$ cat src/rtl/spu_cmd_driver.sv
// Command driver for an SPU tile: queues {op,q,data,capture} commands in a small FIFO
// and sequences each through ISSUE/WAIT/SAMPLE, optionally returning the SPU result.
module spu_cmd_driver #(
   parameter int FIFO_DEPTH = 4
) (
   input  logic       clk,
   input  logic       rst_n,
   input  logic       cmd_valid,
   output logic       cmd_ready,
   input  logic [3:0] cmd_op,
   input  logic [3:0] cmd_q,
   input  logic [7:0] cmd_data,
   input  logic       cmd_capture,
   output logic       res_valid,
   input  logic       res_ready,
   output logic [7:0] res_data,
   output logic [7:0] spu_ui,
   output logic [7:0] spu_uio,
   output logic       spu_ena,
   input  logic [7:0] spu_uo,
   output logic       busy,
   output logic [7:0] issued_count
);

   // FIFO_DEPTH must be a power of two, at least 2.
   localparam int PTR_W = $clog2(FIFO_DEPTH);
   localparam logic [PTR_W:0] PTR_ONE = (PTR_W + 1)'(1);

   typedef struct packed {
      logic [3:0] op;
      logic [3:0] q;
      logic [7:0] data;
      logic       capture;
   } cmd_t;

   typedef enum logic [2:0] {
      IDLE,
      ISSUE,
      WAIT,
      SAMPLE,
      RESP
   } state_t;

   state_t state, next_state;

   cmd_t           fifo_mem [FIFO_DEPTH];
   cmd_t           head;
   logic [PTR_W:0] wr_ptr, rd_ptr;
   logic           fifo_empty, fifo_full;
   logic           push, pop;
   logic           sample_en, resp_done;
   logic           cur_capture;

   // Pointers carry one extra wrap bit so full and empty are distinguishable.
   assign fifo_empty = (wr_ptr == rd_ptr);
   assign fifo_full  = (wr_ptr[PTR_W] != rd_ptr[PTR_W]) &&
                       (wr_ptr[PTR_W-1:0] == rd_ptr[PTR_W-1:0]);
   assign cmd_ready  = !fifo_full;
   assign push       = cmd_valid && cmd_ready;
   assign head       = fifo_mem[rd_ptr[PTR_W-1:0]];
   assign busy       = (state != IDLE) || !fifo_empty;

   // NOTE: FIFO storage has no reset; the pointers alone decide which entries are valid.
   always_ff @(posedge clk) begin
      if (push) begin
         fifo_mem[wr_ptr[PTR_W-1:0]] <= {cmd_op, cmd_q, cmd_data, cmd_capture};
      end
   end

   // NOTE: sequential state is always updated with non-blocking assignments.
   always_ff @(posedge clk) begin
      if (!rst_n) begin
         wr_ptr <= '0;
         rd_ptr <= '0;
      end else begin
         if (push) wr_ptr <= wr_ptr + PTR_ONE;
         if (pop)  rd_ptr <= rd_ptr + PTR_ONE;
      end
   end

   always_ff @(posedge clk) begin
      if (!rst_n) state <= IDLE;
      else        state <= next_state;
   end

   // NOTE: every combinational output gets a default first so no latch is inferred.
   always_comb begin
      next_state = state;
      pop        = 1'b0;
      sample_en  = 1'b0;
      resp_done  = 1'b0;
      case (state)
         IDLE: begin
            if (!fifo_empty) begin
               pop        = 1'b1;
               next_state = ISSUE;
            end
         end
         ISSUE:  next_state = WAIT;
         WAIT:   next_state = SAMPLE;
         SAMPLE: begin
            sample_en = 1'b1;
            if (cur_capture) begin
               next_state = RESP;
            end else if (!fifo_empty) begin
               pop        = 1'b1;
               next_state = ISSUE;
            end else begin
               next_state = IDLE;
            end
         end
         RESP: begin
            if (res_ready) begin
               resp_done = 1'b1;
               if (!fifo_empty) begin
                  pop        = 1'b1;
                  next_state = ISSUE;
               end else begin
                  next_state = IDLE;
               end
            end
         end
         default: next_state = IDLE;
      endcase
   end

   // ISSUE is only ever entered through a pop, so the enable simply follows pop.
   always_ff @(posedge clk) begin
      if (!rst_n) begin
         spu_ui       <= 8'h00;
         spu_uio      <= 8'h00;
         spu_ena      <= 1'b0;
         cur_capture  <= 1'b0;
         res_valid    <= 1'b0;
         res_data     <= 8'h00;
         issued_count <= 8'h00;
      end else begin
         spu_ena <= pop;
         if (pop) begin
            spu_ui      <= {head.op, head.q};
            spu_uio     <= head.data;
            cur_capture <= head.capture;
         end
         if (sample_en) begin
            res_data     <= spu_uo;
            issued_count <= issued_count + 8'd1;
            if (cur_capture) res_valid <= 1'b1;
         end
         if (resp_done) res_valid <= 1'b0;
      end
   end

endmodule

$ cat config.mk
export PLATFORM = ihp-sg13g2
export DESIGN_NAME = spu_cmd_driver
export DESIGN_NICKNAME = d
export VERILOG_FILES = /design/src/rtl/spu_cmd_driver.sv
export SDC_FILE = /design/constraint.sdc
export NUM_CORES = 1
export LEC_CHECK = 0
export ABC_AREA = 1
export BUFFER_PORTS_ARGS = -buffer_cell sg13g2_buf_2
export CAP_MARGIN = 0
export CORE_MARGIN = 24
export CORE_UTILIZATION = 58
export DETAILED_ROUTE_END_ITERATION = 10
export GPL_ROUTABILITY_DRIVEN = 0
export HOLD_SLACK_MARGIN = 0.03
export MAX_ROUTING_LAYER = Metal4
export PLACE_DENSITY = 0.82
export SLEW_MARGIN = 20
export SYNTH_ARGS = -nofsm -noshare
export SYNTH_HDL_FRONTEND = slang
export SYNTH_SLANG_ARGS = --single-unit
$ cat constraint.sdc
create_clock -name clk -period 1.3 [get_ports clk]
set_input_delay 0.325 -clock clk [delete_from_list [all_inputs] [get_ports clk]]
set_output_delay 0.325 -clock clk [all_outputs]
set_load 0.1 [all_outputs]
==> results.md, run 1 <==
* Commonest non-fill, non-tap cell in the layout: tiehi
* Final nets at 834
* Simple-gate share of the synthesized area at 18.8%
* CP max FO at 2
* Final Hold Fails at 0
* Clk sink count at 112
* Top-area cell type share of the netlist area at 57.1%
* Pleak at 334 nW
* Largest family of logic cells by synthesized area: simple AND/OR/NAND/NOR gates
* CP endpoint kind: primary output
* Largest cells by area after synthesis: dfrbpq_1 57%, o21ai_1 8.9%, nand2_1 7.2%
* CP endpoint: busy
* CP required at 980 ps
* Status: finished, violations left
* Die ar. at 31200 um^2
* Max frequency at 677 MHz
* Worst Skew at 3.70 ps
* RSZ-0062 raised after global routing: true
* First-pass GRT wire length at 27400 um
* # rows at 33
* Tap cells at 0
* Starting Density at 59.9%
* Ys Warns at 1
* Type of the worst setup path: reg2out
* Vias per std cell at 5.54
* P_sw at 3.32 mW
* Average size of a mapped cell at 17.1 um^2
* Clk slew on worst S/H paths at 40 ps
* Post-Route WL at 18800 um
* Final worst setup slack at -177 ps
* Pins over their slew limit at 0
* Place WS at 28.1 ps
* Worst Max-Slew Pin Slew at 235 ps
* Slew Limit Headroom at 90.6%
* Avg WL per Cell at 23.4 um
* Die Y at 177 um
* Synth area leader: dfrbpq_1
* Die width at 177 um
* CTS HTree Levels at 4
* Tmin final at 1480 ps
* CTS root buffer: buf_4
* Type of the most critical hold path: in2reg
* CTS tree: built
* Worst r2r src: rd_ptr[0]$_SDFFE_PN0P_
* Detailed placement HPWL at 13300 um
* DR iter-0 viols at 313
* Via count at 4448
* Switching Share at 29.6%
* Max-fanout violation count at 1
* Total track usage at 10.5%
* XOR/XNOR Fraction of Synth Area at 0.755%
* Vias in the first global route at 4429
* Initial antenna violation count at 0
* Drt first pass iters at 4
* Final setup fails at 19
* Synth Instances at 563
* Core Region at 16000 um^2
* R2r setup slk at -90 ps
* Cell Area, Synth at 9610 um^2
* Setup_tns at -866 ps
* Clock group share of total power at 15.2%
* Top Ports at 65
* Crit. Startpoint: rd_ptr[0]$_SDFFE_PN0P_
* Antenna cell count at 0
* Total CTS buffers at 17
* Comb pwr share at 29.8%
* Total congestion overflow at 0
* DRC viols at 0
* CTS Hold Bufs at 0
* Cell variety after synth at 26
* CTS Buffer Depth at 2
* Register area share after synthesis at 57.1%
* Pwr Total at 11.2 mW
* Failing checks: fanout limit, setup timing
* P_int at 7.88 mW
* Fraction of layout cells with a size suffix above 1 at 26.3%
* Power share of the sequential group at 54.9%
* Worst-skew pair later-pin latency at 340 ps
* Post-DRT Antenna Nets at 0
* Area Growth Syn to Fin at 26.7%
* Port bufs at 64
* Commonest cells after routing, fill and taps aside: 112 x tiehi, 107 x dfrbpq_1, 94 x o21ai_1
* Final cycle utilization of the critical path at 114%
* Reg-to-reg endpoint: fifo_mem[0][9]$_DFFE_PP_
* Worst Hold Path Cells at 3
* Hold_ws at 154 ps
* Post-synthesis mux area share at 0%
* Max Cap Viol at 0
* Peak supply drop at 26600 uV
* Power Dens Cells at 920 nW/um^2
* Arr. time, crit path at 1150 ps
* Synthesized flop and latch total at 112
* Compound-gate portion of the synthesized area at 14.1%
* Largest net degree at the start of global routing at 17
* R2R cell count at 11
* CP Launch Type: flip-flop
[area by class of cell]
| cell class | instances | area (um^2) |
|---|---|---|
| sequential | 112 | 5500 |
| fill | 652 | 3870 |
| multi-input combinational | 357 | 3360 |
| timing repair buffer | 148 | 1800 |
| tie | 112 | 813 |
| clock buffer | 17 | 392 |
| inverter | 57 | 316 |
[worst max-delay path: stages, from the launching register on]
cell	delay, ps
dfrbpq_2	200
xnor2_1	130
nand3_1	120
inv_1	70
nand3_1	100
buf_4	110
buf_16	90
[state kept, by name, indices dropped and copies added (netlist names)]
name,flops
state,3
wr_ptr,3
cur_capture,1
res_valid,1
rd_ptr,3
spu_ena,1
fifo_mem,68
spu_uio,8
spu_ui,8
res_data,8
issued_count,8
[metrics by stage]
step	std cells	util, %	instance area [um^2]
6_report	803	75.9	12200
5_1_grt	803	75.9	12200
4_1_cts	785	71.6	11500
3_5_place_dp	761	68.6	11000
3_3_place_gp	761	68.6	11000
2_1_floorplan	674	-	10600
[what timing repair did]
item	CTS	global route
pin swaps	3	13
hold endpoints to repair	0	0
setup buffers	7	22
cloned	0	0
endpoints found under the setup margin	2	90
gates resized for setup	11	81
[power groups by stage]
stage	sequential, mW	combinational [mW]	clock (mW)
finish	6.15	3.34	1.71
global placement	6.12	2.95	0
floorplan	6.78	1.76	0
detailed placement	6.15	3.03	0
CTS	6.11	3.11	1.73
global route	6.21	3.63	1.85
[synth_stat cells (all sizes together)]
library cell	instances
a21oi	28
a221oi	16
a22oi	1
buf	36
dfrbpq	112
inv	57
nand2	125
nand2b	2
nand3	9
nand3b	6
nand4	1
nor2	46
nor2b	11
nor3	13
o21ai	94
tiehi	1
xnor2	5
[routing by layer]
layer   vias up  track usage [%]  wire length (um)
Metal1     2304                -                 -
Metal2     1999             19.2              9760
Metal3      145             11.9              7960
Metal4        0                0              1030
Metal5        -                -                 0
[kinds of logic after synthesis]
kind of cell	count (synthesis)
AND/OR/NAND/NOR	213
AO/OA/AOI/OAI	139
flip-flops	112
buffers and inverters	93
XOR/XNOR	5
other	1
[worst min-delay path by stage]
stage	end	startpoint	slack (ps)
6_report	res_data[2]$_SDFFE_PN0P_	spu_uo[2]	150
5_1_grt	res_data[6]$_SDFFE_PN0P_	spu_uo[6]	130
4_1_cts	res_data[4]$_SDFFE_PN0P_	spu_uo[4]	130
3_5_place_dp	res_valid$_SDFFE_PP0P_	res_valid$_SDFFE_PP0P_	280
3_3_place_gp	res_valid$_SDFFE_PP0P_	res_valid$_SDFFE_PP0P_	280
2_1_floorplan	fifo_mem[1][3]$_DFFE_PP_	fifo_mem[1][3]$_DFFE_PP_	270
Power figures use the tool's default switching activity.
==> run 2, diff against run 1 <==
CELL_PAD_IN_SITES_DETAIL_PLACEMENT = 1   (was not set)
CELL_PAD_IN_SITES_GLOBAL_PLACEMENT = 1   (was not set)
CORE_ASPECT_RATIO = 2   (was not set)
CORE_UTILIZATION = 47   (was 58)
PLACE_DENSITY = not set   (was 0.82)
PLACE_DENSITY_LB_ADDON = 0.1   (was not set)
==> run 2 against run 1 <==
  * Power increased by 11%
  * Clock-buffer cell count unchanged
  * Critical endpoint unchanged
  * Cell count increased by 2.5%
  * Sequential power about the same
  * Sequential share of layout area decreased by 2.0 points
  * Routed wire length increased by 11%
  * Die area increased by 19%
  * Fmax decreased by 5.7%
  * Clock skew increased by 4.2 ps
  * The flow still finishes with violations (fanout limit, setup timing)
  * Critical path depth increased by 1
  * First-iteration DRC count decreased by 21%
==> results.md, run 2 (synthesized netlist as in run 1, its figures left out) <==
* Final cycle utilization of the critical path at 120%
* Worst-skew pair later-pin latency at 300 ps
* Avg WL per Cell at 25.2 um
* Post-DRT Antenna Nets at 0
* Total CTS buffers at 17
* Die ar. at 37300 um^2
* Die width at 149 um
* Power Dens Cells at 977 nW/um^2
* Via count at 4475
* Core Util, Final at 64.4%
* Max reg flops at 68
* CTS HTree Levels at 4
* # rows at 52
* Peak supply drop at 9900 uV
* Pwr Total at 12.5 mW
* Area Growth Syn to Fin at 32.6%
* Worst Skew at 7.86 ps
* CP Launch Type: flip-flop
* DRC viols at 0
* Commonest cells after routing, fill and taps aside: 112 x tiehi, 104 x dfrbpq_1, 94 x o21ai_1
* R2r setup slk at -200 ps
* Commonest non-fill, non-tap cell in the layout: tiehi
* Pleak at 438 nW
* First-pass GRT wire length at 30600 um
* Clk slew on worst S/H paths at 30 ps
* Failing checks: fanout limit, setup timing
* Starting Density at 48.5%
* Largest net degree at the start of global routing at 17
* Type of the most critical hold path: in2reg
* Core Region at 19800 um^2
* Type of the worst setup path: reg2out
* Max frequency at 639 MHz
* Clk sink count at 112
* Die Y at 250 um
* Final nets at 854
* CP endpoint: busy
* CTS Hold Bufs at 0
* Port bufs at 64
* Vias in the first global route at 4584
* Hold Startpoint: spu_uo[6]
* DR iter-0 viols at 246
* Worst r2r src: wr_ptr[2]$_SDFFE_PN0P_
* Total track usage at 10.2%
* CTS root buffer: buf_8
* Tap cells at 0
* Slew Limit Headroom at 89.5%
* Max-fanout violation count at 1
* Fraction of layout cells with a size suffix above 1 at 27.0%
* Final Instance Area at 12800 um^2
* Crit. Startpoint: wr_ptr[2]$_SDFFE_PN0P_
* Arr. time, crit path at 1240 ps
* Reg-to-reg endpoint: state[0]$_SDFFE_PN0P_
* Worst Max-Slew Pin Slew at 262 ps
* Post-Route WL at 20700 um
* Placed cell area at 11100 um^2
* CTS tree: built
* Final Hold Fails at 0
* Top Ports at 65
* CP endpoint kind: primary output
* Antenna cell count at 0
* Vias per std cell at 5.44
* Pins over their slew limit at 0
* Tmin final at 1570 ps
* CP required at 980 ps
* Total congestion overflow at 0
* RSZ-0062 raised after global routing: true
* Final setup fails at 37
* CTS Buffer Depth at 2
* R2R cell count at 16
* Max Cap Viol at 0
* CP max FO at 3
* Drt first pass iters at 4
* Status: finished, violations left
* Detailed placement HPWL at 15000 um
* Initial antenna violation count at 0
* Final worst setup slack at -266 ps
## run 2: layer usage
metal	part of all wire [%]	wire length (um)	vias to the layer above	track usage, %
Metal4	4.4	920	0	0.406
Metal5	0	0	-	-
Metal3	36	7500	97	9.72
Metal2	59	12300	2033	20.7
Metal1	-	-	2345	-
## run 2: worst min path at each step
| stage | to | slack (ps) | cells past startpoint |
|---|---|---|---|
| floorplan | fifo_mem[1][3]$_DFFE_PP_ | 270 | 2 |
| global placement | res_valid$_SDFFE_PP0P_ | 280 | 2 |
| detailed placement | res_valid$_SDFFE_PP0P_ | 280 | 2 |
| CTS | res_data[6]$_SDFFE_PN0P_ | 160 | 3 |
| global route | res_data[6]$_SDFFE_PN0P_ | 160 | 3 |
| finish | res_data[6]$_SDFFE_PN0P_ | 190 | 3 |
## run 2: what timing repair did
item	in CTS	in global routing
pin swaps	3	21
gates resized for setup	7	96
setup buffers	18	33
endpoints found under the setup margin	16	75
## run 2: area by class of cell
cell class                      count  area [um^2]
Tie cell                          112          813
Sequential cell                   112         5500
Clock buffer                       17          749
Fill cell                        1311         7060
Multi-Input combinational cell    357         3350
Timing Repair Buffer              168         2020
Inverter                           57          323
## run 2: power breakdown
part | switching, mW | internal (mW)
Combinational | 2.27 | 1.27
Sequential | 0.317 | 5.83
Clock | 0.945 | 1.84
Total | 3.53 | 8.94
## run 2: stage by stage
| step | hold WS, ps | setup TNS, ps | setup slack (ps) | instances |
|---|---|---|---|---|
| 4_1_cts | 162 | -358 | -169 | 794 |
| 6_report | 195 | -945 | -266 | 823 |
| 5_1_grt | 159 | -5100 | -388 | 823 |
| 2_1_floorplan | 267 | -27870 | -412 | 674 |
| 3_3_place_gp | 276 | 0 | 45.2 | 759 |
| 3_5_place_dp | 282 | -67.5 | -28.8 | 759 |
## run 2: worst max-delay path, cell delays in order, from the launching register on
cell and delay, ps:
dfrbpq_2 190, xnor2_1 100, nand3_1 170, inv_2 60
buf_1 80, nand3_1 120, buf_4 130, buf_16 90
==> run 3, diff against run 2 <==
RECOVER_POWER = 50   (was not set)
==> run 3 against run 2 <==
  * The run still ends with fanout limit, setup timing unresolved
  * Flip-flop and latch count is the same
  * Via count down 0.27%
  * Clock power about the same
  * Largest power group unchanged
  * Highest routed layer unchanged
==> results.md, run 3 (synthesized netlist as in run 1, its figures left out) <==
* Die ar. at 37300 um^2
* Final worst setup slack at -267 ps
* Failing checks: fanout limit, setup timing
* Placed cell area at 11100 um^2
* Core Region at 19800 um^2
* Total CTS buffers at 17
* Commonest non-fill, non-tap cell in the layout: tiehi
* Vias in the first global route at 4584
* CTS tree: built
* CTS HTree Levels at 4
* Port bufs at 64
* Worst Skew at 7.70 ps
* Final Instance Area at 12700 um^2
* Clk slew on worst S/H paths at 30 ps
* CTS Buffer Depth at 2
* R2r setup slk at -200 ps
* Detailed placement HPWL at 15000 um
* Peak supply drop at 11400 uV
* Tap cells at 0
* Status: finished, violations left
* Largest net degree at the start of global routing at 17
* Via count at 4463
* R2R cell count at 16
* Max reg flops at 68
* Clk sink count at 112
* Final nets at 854
* # rows at 52
* Worst-skew pair later-pin latency at 300 ps
* Pleak at 437 nW
* Slew Limit Headroom at 81.8%
* Fraction of layout cells with a size suffix above 1 at 23.6%
* Setup_tns at -1060 ps
* Tmin final at 1570 ps
* Type of the worst setup path: reg2out
* Final setup fails at 40
* Worst r2r src: wr_ptr[2]$_SDFFE_PN0P_
* Initial antenna violation count at 0
* Die width at 149 um
* Final Hold Fails at 0
* Antenna cell count at 0
* Pwr Total at 12.4 mW
* Layout fillers at 1322
* Post-Route WL at 20600 um
* Multi-input gate area at 3350 um^2
* DRC viols at 0
* Final cycle utilization of the critical path at 121%
* Arr. time, crit path at 1240 ps
* Hold EP: res_data[6]$_SDFFE_PN0P_
* Power Dens Cells at 978 nW/um^2
* CTS root buffer: buf_8
* Pins over their slew limit at 0
* Place WS at -28.8 ps
* Max-fanout violation count at 1
* DR iter-0 viols at 254
* First-pass GRT wire length at 30600 um
* Total track usage at 10.2%
* Hold_ws at 196 ps
* Area Growth Syn to Fin at 32.1%
* CP Launch Type: flip-flop
* Total congestion overflow at 0
* FF/Latch Area at 5500 um^2
* Post-DRT Antenna Nets at 0
* Avg WL per Cell at 25.1 um
* Top Ports at 65
* CP endpoint kind: primary output
* Worst Max-Slew Pin Slew at 455 ps
* Max Cap Viol at 0
* Max frequency at 638 MHz
* CP required at 980 ps
* Reg-to-reg endpoint: state[0]$_SDFFE_PN0P_
* Worst Hold Path Cells at 3
* Type of the most critical hold path: in2reg
* Drt first pass iters at 6
* Vias per std cell at 5.42
* Die Y at 250 um
* CP max FO at 3
* Starting Density at 48.5%
* RSZ-0062 raised after global routing: true
* Hold Startpoint: spu_uo[6]
* Commonest cells after routing, fill and taps aside: 112 x tiehi, 104 x dfrbpq_1, 94 x o21ai_1
[run 3: cell types whose count changed in the layout (fill, tap and decap cells not counted)]
cell	previous run	this run
buf_2	79	52
nor2b_2	2	1
nor2b_1	9	10
buf_1	52	79
[run 3: power breakdown]
part | switching, mW | internal [mW] | total [mW]
Clock | 0.941 | 1.84 | 2.78
Combinational | 2.26 | 1.23 | 3.49
Sequential | 0.314 | 5.83 | 6.14
Total | 3.52 | 8.90 | 12.4
[run 3: cell type report]
type                       count  area share [%]
multi-input combinational    357            26.3
inverter                      57            2.54
sequential                   112            43.3
tie                          112            6.40
timing repair buffer         168            15.5
clock buffer                  17            5.90
[run 3: worst max-delay path by stage]
| stage | start | to | slack (ps) |
|---|---|---|---|
| after global placement | rd_ptr[2]$_SDFFE_PN0P_ | fifo_mem[1][7]$_DFFE_PP_ | 50 |
| final | wr_ptr[2]$_SDFFE_PN0P_ | busy | -270 |
| after CTS | rd_ptr[0]$_SDFFE_PN0P_ | busy | -170 |
| after global routing | rd_ptr[0]$_SDFFE_PN0P_ | busy | -390 |
| after floorplan | rd_ptr[0]$_SDFFE_PN0P_ | fifo_mem[0][0]$_DFFE_PP_ | -410 |
| after detailed placement | rd_ptr[2]$_SDFFE_PN0P_ | fifo_mem[1][7]$_DFFE_PP_ | -30 |
[run 3: per-stage QoR]
stage	std cells	util (%)
after floorplan	674	-
after detailed placement	759	55.8
after CTS	794	60.3
after global placement	759	55.8
final	823	64.1
after global routing	823	64.1
[run 3: worst max-delay path, cell delays in order, from the launching register on]
cell and delay, ps:
dfrbpq_2 190, xnor2_1 100, nand3_1 170, inv_2 60
buf_1 80, nand3_1 130, buf_4 130, buf_16 90
[run 3: what timing repair did]
| action | 4_1_cts | 5_1_grt |
|---|---|---|
| hold buffers | 0 | 0 |
| endpoints found under the setup margin | 16 | 75 |
| pin swaps | 3 | 21 |
| hold endpoints to repair | 0 | 0 |
| resized for setup | 7 | 96 |
| setup buffers | 18 | 33 |
[run 3: routing by layer]
| metal | part of all wire [%] | routed length [um] | vias to the layer above | track usage, % |
|---|---|---|---|---|
| Metal2 | 60 | 12400 | 2024 | 20.7 |
| Metal3 | 36 | 7420 | 94 | 9.72 |
| Metal5 | 0 | 0 | - | - |
| Metal4 | 4.2 | 871 | 0 | 0.406 |
| Metal1 | - | - | 2345 | - |
